**src/rtl/snake_rom_arbiter.sv**
```systemverilog
// Shares one snake sprite ROM port between the green and red renderers.
// Per-cycle arbitration, pipelined lookup, fixed grant-to-valid latency.
module snake_rom_arbiter #(
    parameter int          ROM_LAT     = 0,
    parameter logic [23:0] TRANSPARENT = 24'h000000,
    parameter bit          FIXED_PRIO  = 1'b0
) (
    input  logic        i_clk,
    input  logic        i_rst,
    input  logic        i_g_req,
    input  logic [3:0]  i_g_image,
    input  logic [9:0]  i_g_pos_x,
    input  logic [9:0]  i_g_pos_y,
    output logic        o_g_gnt,
    output logic        o_g_valid,
    output logic [23:0] o_g_data,
    input  logic        i_r_req,
    input  logic [3:0]  i_r_image,
    input  logic [9:0]  i_r_pos_x,
    input  logic [9:0]  i_r_pos_y,
    output logic        o_r_gnt,
    output logic        o_r_valid,
    output logic [23:0] o_r_data,
    output logic        o_rom_sel,
    output logic [3:0]  o_rom_image,
    output logic [9:0]  o_rom_pos_x,
    output logic [9:0]  o_rom_pos_y,
    input  logic [23:0] i_rom_data
);

    // Tag fields: [2] valid, [1] sel (1 = red), [0] illegal image
    logic        r_rr_red;
    logic [2:0]  r_tag [0:ROM_LAT];
    logic        w_g_gnt;
    logic        w_r_gnt;
    logic        w_any;
    logic [3:0]  w_image;
    logic [9:0]  w_pos_x;
    logic [9:0]  w_pos_y;
    logic [2:0]  w_cap;
    logic [23:0] w_pix;

    always_comb begin
        w_g_gnt = 1'b0;
        w_r_gnt = 1'b0;
        if (!i_rst) begin
            if (i_g_req && (!i_r_req || FIXED_PRIO || !r_rr_red)) begin
                w_g_gnt = 1'b1;
            end else if (i_r_req) begin
                w_r_gnt = 1'b1;
            end
        end
    end

    assign o_g_gnt = w_g_gnt;
    assign o_r_gnt = w_r_gnt;
    assign w_any   = w_g_gnt | w_r_gnt;
    assign w_image = w_r_gnt ? i_r_image : i_g_image;
    assign w_pos_x = w_r_gnt ? i_r_pos_x : i_g_pos_x;
    assign w_pos_y = w_r_gnt ? i_r_pos_y : i_g_pos_y;
    assign w_cap   = r_tag[ROM_LAT];
    assign w_pix   = w_cap[0] ? TRANSPARENT : i_rom_data;

    always_ff @(posedge i_clk) begin
        if (i_rst) begin
            r_rr_red    <= 1'b0;
            o_rom_sel   <= 1'b0;
            o_rom_image <= 4'd0;
            o_rom_pos_x <= 10'd0;
            o_rom_pos_y <= 10'd0;
            for (int i = 0; i <= ROM_LAT; i++) begin
                r_tag[i] <= 3'b000;
            end
            o_g_valid   <= 1'b0;
            o_r_valid   <= 1'b0;
            o_g_data    <= 24'd0;
            o_r_data    <= 24'd0;
        end else begin
            if (w_any) begin
                r_rr_red    <= w_g_gnt;
                o_rom_sel   <= w_r_gnt;
                o_rom_image <= w_image;
                o_rom_pos_x <= w_pos_x;
                o_rom_pos_y <= w_pos_y;
            end
            r_tag[0] <= {w_any, w_r_gnt, w_any && (w_image >= 4'd14)};
            for (int i = 1; i <= ROM_LAT; i++) begin
                r_tag[i] <= r_tag[i-1];
            end
            o_g_valid <= w_cap[2] && !w_cap[1];
            o_r_valid <= w_cap[2] && w_cap[1];
            if (w_cap[2] && !w_cap[1]) begin
                o_g_data <= w_pix;
            end
            if (w_cap[2] && w_cap[1]) begin
                o_r_data <= w_pix;
            end
        end
    end

endmodule
```
**config.mk**
```make
export PLATFORM = ihp-sg13g2
export DESIGN_NAME = snake_rom_arbiter
export DESIGN_NICKNAME = d
export VERILOG_FILES = /design/src/rtl/snake_rom_arbiter.sv
export SDC_FILE = /design/constraint.sdc
export NUM_CORES = 1
export LEC_CHECK = 0
export BUFFER_PORTS_ARGS = -buffer_cell sg13g2_buf_2
export CAP_MARGIN = 20
export CORE_MARGIN = 25
export CORE_UTILIZATION = 46
export DETAILED_ROUTE_END_ITERATION = 10
export PLACE_DENSITY_LB_ADDON = 0.15
export SYNTH_ARGS = -nofsm -noshare
export SYNTH_HDL_FRONTEND = slang
export SYNTH_SLANG_ARGS = --single-unit
```
**constraint.sdc**
```tcl
create_clock -name i_clk -period 0.8 [get_ports i_clk]
set_clock_uncertainty 0.05 [all_clocks]
set_input_delay 0.12 -clock i_clk [delete_from_list [all_inputs] [get_ports i_clk]]
set_output_delay 0.12 -clock i_clk [all_outputs]
set_load 0.005 [all_outputs]
```
# [Word-level counts from Yosys, hierarchy flattened]
# Memory sizes are Yosys's and may differ from the RTL's.
# Index checks and enable logic that the tools add are counted.
[classes] order_cmp=1 n_reduce_logical=9 bitwise_logic=1 muxes=14
[ops] operator="2-to-1 mux 24 bit" count=1
[ops] operator="2-to-1 mux 10 bit" count=2
[ops] operator="2-to-1 mux 1 bit" count=9
[ops] operator=">= comparator 4 bit (second input constant)" count=1
[ops] operator="logical AND 1 bit" count=4
[ops] operator="2-to-1 mux 4 bit" count=1
[ops] operator="logical NOT 1 bit" count=3
[ops] operator="2-to-1 mux 3 bit" count=1
[ops] operator="OR reduction 3 bit" count=1
[ops] operator="logical OR 1 bit" count=1
[ops] operator="bitwise OR 1 bit" count=1
[word_totals] mem_bits_rw=3 out_inout_bits=77 mem_count=1 word_cells=35 reg_bits=76 input_bits=76
[mem_list] name="r_tag" words=1 word_bits=3 rd=1 rd_ports_with_merged_regs=0 wr=1 line_no="33" source="logic [2:0] r_tag [0:ROM_LAT];"

# [Logic depth before layout (Yosys ltp)]
# Gate-level depths: netlist of the first run.
[logic_depth] ltp_word=9 depth_mapped=6 depth_no_buf=3

# [Worst setup path before layout of the first run]
# OpenSTA, ideal clock, no wires.
[synth_timing] path_type="input -> register" startpoint="input port i_rst" endpoint="memory r_tag[0][0]" required_ns=0.628 stages=6 path_slack_ns=-0.028 setup_ns=0.122 path_buffers=3 arrival_time_ns=0.657 path_cell_list="buf_8 nor2b_2 buf_8 buf_8 and2_1 mux2_1"
[synth_between] elab_chain_cells=5 word_cells_on_any_way=12 cone_classes="order compare: 1; mux: 8; bitwise: 1; reduce/logical: 2"
[synth_lines] element="from (decl)" line_no="9" source="input logic i_rst,"
[synth_lines] element="2-to-1 mux 1 bit *" line_no="46" source="if (!i_rst) begin"
[synth_lines] element="named net o_r_gnt" line_no="21" source="output logic o_r_gnt,"
[synth_lines] element="2-to-1 mux 4 bit" line_no="58" source="assign w_image = w_r_gnt ? i_r_image : i_g_image;"
[synth_lines] element=">= comparator 4 bit" line_no="86" source="r_tag[0] <= {w_any, w_r_gnt, w_any && (w_image >= 4'd14)};"
[synth_lines] element="logical AND 1 bit *" line_no="86"
[synth_lines] element="2-to-1 mux 3 bit (no line) *"
[synth_lines] element="to (decl)" line_no="33"
# Mark *: on every way through the listed nets, which the timed path passes. The rest lies on a longest branch.

# [Worst setup path in the final report of the first run]
[layout_timing] startpoint="register r_rr_red" endpoint="output port o_r_gnt"
[layout_between] elab_chain_cells=5
[layout_lines] element="from (decl)" line_no="32" source="logic r_rr_red;"
[layout_lines] element="from (signal assigned)" line_no="80" source="r_rr_red <= w_g_gnt;"
[layout_lines] element="logical NOT 1 bit" line_no="47" source="if (i_g_req && (!i_r_req || FIXED_PRIO || !r_rr_red)) begin"
[layout_lines] element="logical OR 1 bit" line_no="47"
[layout_lines] element="logical AND 1 bit" line_no="47"
[layout_lines] element="2-to-1 mux 1 bit" line_no="47"
[layout_lines] element="2-to-1 mux 1 bit" line_no="46"
[layout_lines] element="to (decl)" line_no="21"
# No other way between the ends.

==> results of run 1 <==
-- power by group --
part           total [mW]  internal, mW  switching, mW
Sequential           5.72          5.64         0.0872
Clock                2.51          1.51           1.00
Combinational        1.41         0.804          0.608
-- worst max-delay path by stage --
stage / startpoint / endpoint / slack [ps] / depth (start not counted)
after floorplan: r_tag[0][1]$_SDFF_PP0_ / o_g_data[10]$_SDFFE_PP0P_ / -20 / 5
after global placement: i_g_req / o_rom_pos_y[1]$_SDFFE_PP0P_ / -160 / 6
after detailed placement: i_g_req / o_rom_pos_y[7]$_SDFFE_PP0P_ / -160 / 7
after CTS: r_rr_red$_SDFFE_PP0P_ / o_r_gnt / -310 / 5
after global routing: r_rr_red$_SDFFE_PP0P_ / o_r_gnt / -370 / 5
final: r_rr_red$_SDFFE_PP0P_ / o_r_gnt / -310 / 5
-- critical path, stage by stage, from the launching register on --
cell and delay (ps):
dfrbpq_2 180, nand2b_1 100, buf_2 90, and2_1 90, buf_1 70, buf_2 70
-- state kept, by name (all words and copies together) (netlist names), 3 cells and up --
register,cells
o_rom_pos_y,10
o_r_data,24
r_tag,3
o_rom_image,4
o_g_data,24
o_rom_pos_x,10
-- final cells by class --
type                    count  area [um2]
repair buffers            312        3800
fillers                   579        2990
tie cells                  79         573
clock buffers              17         392
flip-flops and latches     79        3940
multi-input cells         310        3430
clock inverters             1        5.44
inverters                   3        16.3
-- per-layer routing --
layer   global-route usage, %  vias to the layer above  part of all wire [%]
Metal1                      -                     2189                     -
Metal4                      0                        0                   2.7
Metal2                   20.4                     1986                    55
Metal3                   13.0                      111                    42
Metal5                      0                        -                     0
-- stage by stage --
| step | setup TNS (ps) | setup slack (ps) | cell area, um2 | hold WS, ps |
|---|---|---|---|---|
| global route | -10990 | -366 | 12200 | -2.65 |
| CTS | -5870 | -305 | 10800 | 1.56 |
| finish | -6740 | -305 | 12200 | 22.8 |
| global placement | -6540 | -158 | 9790 | 233 |
| detailed placement | -7830 | -163 | 9790 | 238 |
| floorplan | -819 | -21.0 | 7950 | 184 |
-- cells in the final DEF, fill, tap and decap left out --
master and instances:
a21oi_1 5, a21oi_2 45, a221oi_1 24, a22oi_1 1
and2_1 25, and2_2 1, and3_1 25, buf_1 70
buf_16 4, buf_2 149, buf_4 15, buf_8 62
dfrbpq_1 39, dfrbpq_2 40, dlygate4sd3_1 29, inv_1 4
mux2_1 1, nand2_1 43, nand2_2 55, nand2b_1 26
nand3_1 1, nor2_1 5, nor2b_1 17, nor2b_2 9
nor3_1 2, nor3_2 1, nor4_1 1, or3_1 23
tiehi 79
-- cell families (layout without fill, tap and decap cells) --
group                  after synthesis  count (layout)  synth area share (%)
AO/OA/AOI/OAI                       75              75                  11.1
buffers and inverters               43             333                  6.57
flip-flops                          79              79                  52.9
multiplexers                         1               1                 0.248
other                                1              79                0.0992
AND/OR/NAND/NOR                    234             234                  29.1
-- what timing repair did --
item,CTS,global route
setup endpoints to repair,79,152
hold buffers,26,3
endpoints found under the hold margin,43,3
pin swaps,7,40
setup buffers,9,49
gates resized for setup,32,167
==> qor.csv, run 1 <==
metric,value,unit
clk_latency,320,ps
metal3_length,9280,um
yosys-top-cells-area,"dfrbpq_1 (53%), nand2_1 (9.7%), a21oi_1 (6.2%)",
drv_fanout,1,
hold_viol_final,0,
synth_area_leader_cell,dfrbpq_1,
synthesis.area,7320,um2
slew_headroom,89.5,%
slew_viol_final,0,
dp_cells,699,
ys.warnings.count,1,
dp_hpwl,15000,um
grt_pass1_vias,4159,
cp_max_fo,2,
maxCapViolations,0,
seq_area_frac_synth,52.9,%
crit_type,reg -> out,
core-area,15200,um2
synth-seq-cells,79,
synth.top_cell.area_share,52.9,%
min-delay-start,i_r_pos_y[2],
worst_slack,-305,ps
worstSetupEndpointType,primary output,
dr.pass1.iters,4,
dieArea,31000,um2
leakagePower,312,nW
ant_nets,0,
metal2_length,12200,um
drt_drc_violations_left,0,
cts_tree,built,
status,"finished, violations left",
fin_util,80.3,%
grt_remaining_overflow,0,
tightest_slew,263,ps
die_y,176,um
rows,32,
min_to,o_rom_pos_y[2]$_SDFFE_PP0P_,
crit_path_start_kind,flip-flop,
start_util,48.3,%
wire_per_inst,27.5,um
viasPerCell,5.35,
fin_crit_sh,138,%
hp-class,in -> reg,
die_w,176,um
cts-root-buf,buf_4,
gr-usage-all-layers,8.17,%
p_per_area,793,nW/um2
metal4_length,604,um
layout.nets,878,
worstReg2RegStart,r_rr_red$_SDFFE_PP0P_,
violations,"fanout limit, setup timing",
vdd_drop_max,0.0289,V
synth-main-ff-cell,dfrbpq_1,
antenna_found_initial,0,
n_antenna_cell,0,
r2r_setup_slack,-270,ps
layout-drive-gt1-share,47.6,%
reg2reg_to,o_rom_pos_y[5]$_SDFFE_PP0P_,
fmaxAchievable,905,MHz
port_buffers,152,
tapCellCount,0,
cts_made_buffers,17,
cp.arrival,940,ps
rsz0062_at_grt,true,
grt_pass1_wl,28600,um
cp.required,630,ps
htree_num_levels,4,
rr_worst_depth,7,
hold_depth,3,
total_power,9.65,mW
vias,4286,
clockBufferDepth,2,
yosys-top-cells-count,"nand2_1 (98), dfrbpq_1 (79), a21oi_1 (50), and2_1 (26), nand2b_1 (26)",
drt_wl_total,22000,um
period_minus_slack,1110,ps
syn_area_per_cell,16.9,um2
setup_viol,69,
ys_types,23,
path_clk_slew,30,ps
grt_max_degree,17,
synth_most_common_cell,nand2_1,
instances_no_fill,801,
io_pins,153,
area_growth,66.2,%
netlist_instances,433,
drtIter0Drc,258,
gp_congestion,0.552,
cts.sinks,79,
No activity file was read; power rests on OpenSTA's default activity.
==> inputs of run 2 (changes only) <==
Settings changed: ABC_AREA set to 1, CORE_UTILIZATION 46 to 45.
==> qor.csv, run 2 <==
metric,value,unit
cts_tree,built,
p_per_area,862,nW/um2
core-area,14200,um2
leakagePower,280,nW
hold_depth,4,
drtIter0Drc,249,
grt_max_degree,17,
fmaxAchievable,908,MHz
netlist_instances,399,
die_w,172,um
pre_cts_slack,-203,ps
hp-class,in -> reg,
gr-usage-all-layers,8.11,%
ant_nets,0,
layout_commonest_cell,buf_2,
violations,"fanout limit, setup timing",
seq_area_frac_synth,57.6,%
min_to,r_tag[0][0]$_SDFF_PP0_,
ys_types,17,
min-delay-start,i_g_image[2],
worst_slack,-301,ps
clk_latency,330,ps
clockBufferDepth,2,
rsz0062_at_grt,true,
top_regs,"o_g_data: 24 flops, o_r_data: 24 flops",
cp_num_buf_inv,3,
die_y,172,um
cp.required,630,ps
tns,-7360,ps
tapCellCount,0,
setup_viol,67,
crit_path_start_kind,flip-flop,
synth-seq-cells,79,
yosys-top-cells-count,"dfrbpq_1 (79), a21oi_1 (49), nand2_1 (49), o21ai_1 (49), nand3_1 (47)",
dr.pass1.iters,4,
metal4_length,484,um
ys.warnings.count,1,
area_growth,74.5,%
grt_use_metal3,13.2,%
cts-root-buf,buf_4,
grt_pass1_wl,26800,um
dieArea,29600,um2
regArea,3940,um2
worstReg2RegStart,r_rr_red$_SDFFE_PP0P_,
n_fill_cell,550,
reg2reg_to,o_rom_pos_y[7]$_SDFFE_PP0P_,
status,"finished, violations left",
instances_no_fill,799,
globalRoutemetal2Util,20.0,%
port_buffers,152,
period_minus_slack,1100,ps
wire_per_inst,25.8,um
cp.arrival,930,ps
vdd_drop_max,0.0138,V
drv_fanout,1,
cp_cell_sequence,nand2_2 > nand2_2 > buf_2 > buf_1 > nor2_2 > buf_2,
grt_most_used_layer,Metal2,
cts.sinks,79,
rows,31,
syn_area_per_cell,16.8,um2
n_antenna_cell,0,
synth-main-ff-cell,dfrbpq_1,
rr_worst_depth,8,
r2r_setup_slack,-220,ps
path_clk_slew,30,ps
start_util,47.2,%
slew_viol_final,0,
synth.top_cell.area_share,57.6,%
tightest_slew,191,ps
synthesis.area,6720,um2
crit_type,reg -> out,
drt_drc_violations_left,0,
cts_made_buffers,17,
cp_max_fo,3,
critPathLaunch,r_rr_red$_SDFFE_PP0P_,
grt_use_metal4,0,%
cp_top_family,buffers and inverters,
multi_input_area,2420,um2
io_pins,153,
fin_hold_ws,4.82,ps
dp_cells,668,
maxCapViolations,0,
worstSetupEndpointType,primary output,
synth_most_common_cell,dfrbpq_1,
drt_wl_total,20600,um
vias,4101,
slew_headroom,92.4,%
layout.nets,876,
cp_slowest_cell,dfrbpq_2,
viasPerCell,5.13,
htree_num_levels,4,
metal3_length,8510,um
fin_crit_sh,138,%
grt_pass1_vias,3956,
yosys-top-cells-area,"dfrbpq_1 (58%), a21oi_1 (6.6%), o21ai_1 (6.6%)",
antenna_found_initial,0,
layout-drive-gt1-share,35.8,%
synth_area_leader_cell,dfrbpq_1,
metal2_length,11600,um
slowest_delay,190,ps
hold_viol_final,0,
grt_remaining_overflow,0,
gp_congestion,0.565,
layout_common_cells,"buf_2 (142), buf_1 (93), tiehi (79)",
dp_hpwl,13900,um
-- run 2: cell type report --
class	instances	share of cell area [%]
multi-input combinational	263	20.7
clock buffer	17	3.34
tie	79	4.89
clock inverter	1	0.0464
sequential	79	33.7
timing repair buffer	333	35.6
inverter	27	1.76
-- run 2: worst reg2reg max path, delay by kind of cell, from the launching register on --
kind,cells,stage delay (ps)
AND/OR/NAND/NOR,5,380
buffers and inverters,3,290
flip-flops,1,190
-- run 2: report_power, final --
part	total, mW	switching, mW	internal [mW]
Clock	2.55	1.04	1.51
Sequential	5.86	0.117	5.75
Combinational	1.68	0.684	0.998
-- run 2: cell families after synthesis --
| family | count (synthesis) | share of synthesized area (%) |
|---|---|---|
| flops | 79 | 57.6 |
| simple gates | 165 | 22.1 |
| buf+inv | 56 | 6.92 |
| other cells | 1 | 0.108 |
| compound gates | 98 | 13.2 |
-- run 2: worst max path at each step --
| stage | end | slack [ps] | depth (start not counted) |
|---|---|---|---|
| after floorplan | o_rom_image[0]$_SDFFE_PP0P_ | -90 | 7 |
| after global placement | r_tag[0][0]$_SDFF_PP0_ | -160 | 9 |
| after detailed placement | o_g_data[13]$_SDFFE_PP0P_ | -200 | 7 |
| after CTS | o_g_gnt | -280 | 6 |
| after global routing | o_g_gnt | -360 | 6 |
| final | o_g_gnt | -300 | 6 |
-- run 2: per-layer routing --
| metal | vias to the layer above | share of wire [%] |
|---|---|---|
| Metal5 | - | 0 |
| Metal4 | 0 | 2.3 |
| Metal3 | 101 | 41 |
| Metal2 | 1879 | 56 |
| Metal1 | 2121 | - |
-- run 2: what timing repair did --
action                                 4_1_cts  5_1_grt
setup buffers                               26       62
pin swaps                                   23       16
hold buffers                                37        0
endpoints found under the hold margin       51        0
gates resized for setup                     57       88
setup endpoints to repair                   71      155
-- run 2: per-stage QoR --
| stage | area [um2] | power, mW | util (%) |
|---|---|---|---|
| after floorplan | 7310 | 6.31 | - |
| after global routing | 11700 | 10.4 | 82.4 |
| final | 11700 | 10.1 | 82.4 |
| after global placement | 9120 | 6.87 | 64.1 |
| after detailed placement | 9120 | 6.90 | 64.1 |
| after CTS | 10700 | 9.72 | 75.2 |
==> inputs of run 3 (changes only) <==
Settings changed: CORE_UTILIZATION 45 to 46, CTS_BUF_LIST set to sg13g2_buf_4.
==> qor.csv, run 3 (synthesized netlist as in run 2, its figures left out) <==
metric,value,unit
period_minus_slack,1070,ps
hold_viol_final,0,
cts_made_buffers,17,
p_comb_share,15.1,%
cts_tree,built,
layout_commonest_cell,buf_2,
gp_congestion,0.577,
grt_pass1_vias,3730,
clockBufferDepth,2,
regArea,3890,um2
htree_num_levels,4,
die_w,171,um
area_growth,55.2,%
die_y,171,um
violations,"fanout limit, setup timing",
gr-usage-all-layers,7.92,%
slew_headroom,93.3,%
rows,31,
worstSetupEndpointType,flip-flop,
top_regs,"o_g_data: 24 flops, o_r_data: 24 flops",
status,"finished, violations left",
p_per_area,840,nW/um2
io_pins,153,
rr_worst_depth,10,
clk_latency,280,ps
fin_area,10400,um2
dr.pass1.iters,4,
grt_pass1_wl,25500,um
fmaxAchievable,939,MHz
crit_path_start_kind,flip-flop,
worstReg2RegStart,r_rr_red$_SDFFE_PP0P_,
slew_viol_final,0,
tightest_slew,168,ps
n_fill_cell,622,
layout_common_cells,"buf_2 (160), tiehi (79), dfrbpq_1 (70)",
slowest_delay,200,ps
drtIter0Drc,197,
dp_hpwl,13500,um
fin_util,74.1,%
cts.sinks,79,
p_clk_share,18.7,%
pre_cts_slack,-200,ps
p_sw,1.54,mW
layout.nets,799,
fin_crit_sh,133,%
crit_type,reg -> reg,
dieArea,29200,um2
rsz0062_at_grt,true,
cp_num_buf_inv,5,
drt_drc_violations_left,0,
vdd_drop_max,0.0132,V
port_buffers,152,
setup_viol,52,
cp_max_fo,7,
total_power,8.76,mW
ant_nets,0,
viasPerCell,5.03,
maxCapViolations,0,
worst_slack,-265,ps
min-delay-start,i_g_pos_y[3],
hold_depth,4,
place_area,9170,um2
start_util,47.8,%
cp_cell_sequence,nand2_2 > buf_1 > buf_2 > nand3_1 > nand2_2 > inv_4 > buf_2 > buf_8 > nor2_2 > nor2_2,
cp.arrival,1190,ps
critPathLaunch,r_rr_red$_SDFFE_PP0P_,
drv_fanout,1,
grt_remaining_overflow,0,
core-area,14100,um2
leakagePower,317,nW
cts-root-buf,buf_4,
path_clk_slew,40,ps
hp-class,in -> reg,
antenna_found_initial,0,
drt_wl_total,17300,um
vias,3634,
grt_max_degree,17,
p_int,7.22,mW
cp.required,920,ps
crit_cells,10,
n_antenna_cell,0,
p_sw_share,17.6,%
layout-drive-gt1-share,35.5,%
multi_input_area,2430,um2
cp_top_family,buffers and inverters,
wire_per_inst,24.0,um
p_seq_share,66.2,%
tapCellCount,0,
cp_slowest_cell,dfrbpq_2,
[run 3: changes by cell type in the layout (fill, tap and decap cells not counted), sizes merged]
cell / before / now
dlygate4sd3: 37 / 15
buf: 313 / 258
[run 3: final timing paths]
kind                                                     to  slack [ps]
worst max register to register  o_rom_pos_x[9]$_SDFFE_PP0P_        -270
worst min register to register    o_g_data[19]$_SDFFE_PP0P_         240
worst max-delay path            o_rom_pos_x[9]$_SDFFE_PP0P_        -270
worst min-delay path            o_rom_pos_y[3]$_SDFFE_PP0P_          30
[run 3: tightest hold or removal path, stage by stage]
cell and delay [ps]:
buf_2 60, nand2b_1 70, nand3_1 40, nand2_1 40
[run 3: power groups by stage]
| stage | logic [mW] | clock network [mW] | registers (mW) |
|---|---|---|---|
| 2_1_floorplan | 0.479 | 0 | 5.83 |
| 3_3_place_gp | 1.04 | 0 | 5.84 |
| 3_5_place_dp | 1.06 | 0 | 5.85 |
| 4_1_cts | 1.25 | 1.67 | 5.79 |
| 5_1_grt | 1.46 | 1.84 | 5.81 |
| 6_report | 1.33 | 1.63 | 5.80 |
[run 3: per-layer routing]
metal	GRT usage (%)	wire, um	up-vias
Metal1	-	-	1972
Metal2	19.6	9360	1607
Metal3	12.9	7720	53
Metal4	0	243	2
Metal5	0	12	-
[run 3: stage by stage]
stage                     TNS [ps]  hold slack [ps]  cells
after floorplan              -1930              126    477
after global placement       -6690              224    668
after detailed placement     -7680              230    668
after CTS                    -6210             14.2    713
after global routing        -11420             6.74    722
final                        -7750             25.9    722
[run 3: layout make-up]
| class | count | share of cell area [%] |
|---|---|---|
| multi-input combinational | 263 | 23.3 |
| tie | 79 | 5.50 |
| timing repair buffer | 256 | 29.5 |
| inverter | 27 | 1.95 |
| clock buffer | 17 | 2.37 |
| clock inverter | 1 | 0.0522 |
| sequential | 79 | 37.3 |
[run 3: timing repair]
action,CTS,global route
setup endpoints to repair,72,78
setup buffers,13,13
gates resized for setup,42,40
hold buffers,15,0
pin swaps,3,20
hold endpoints to repair,30,0
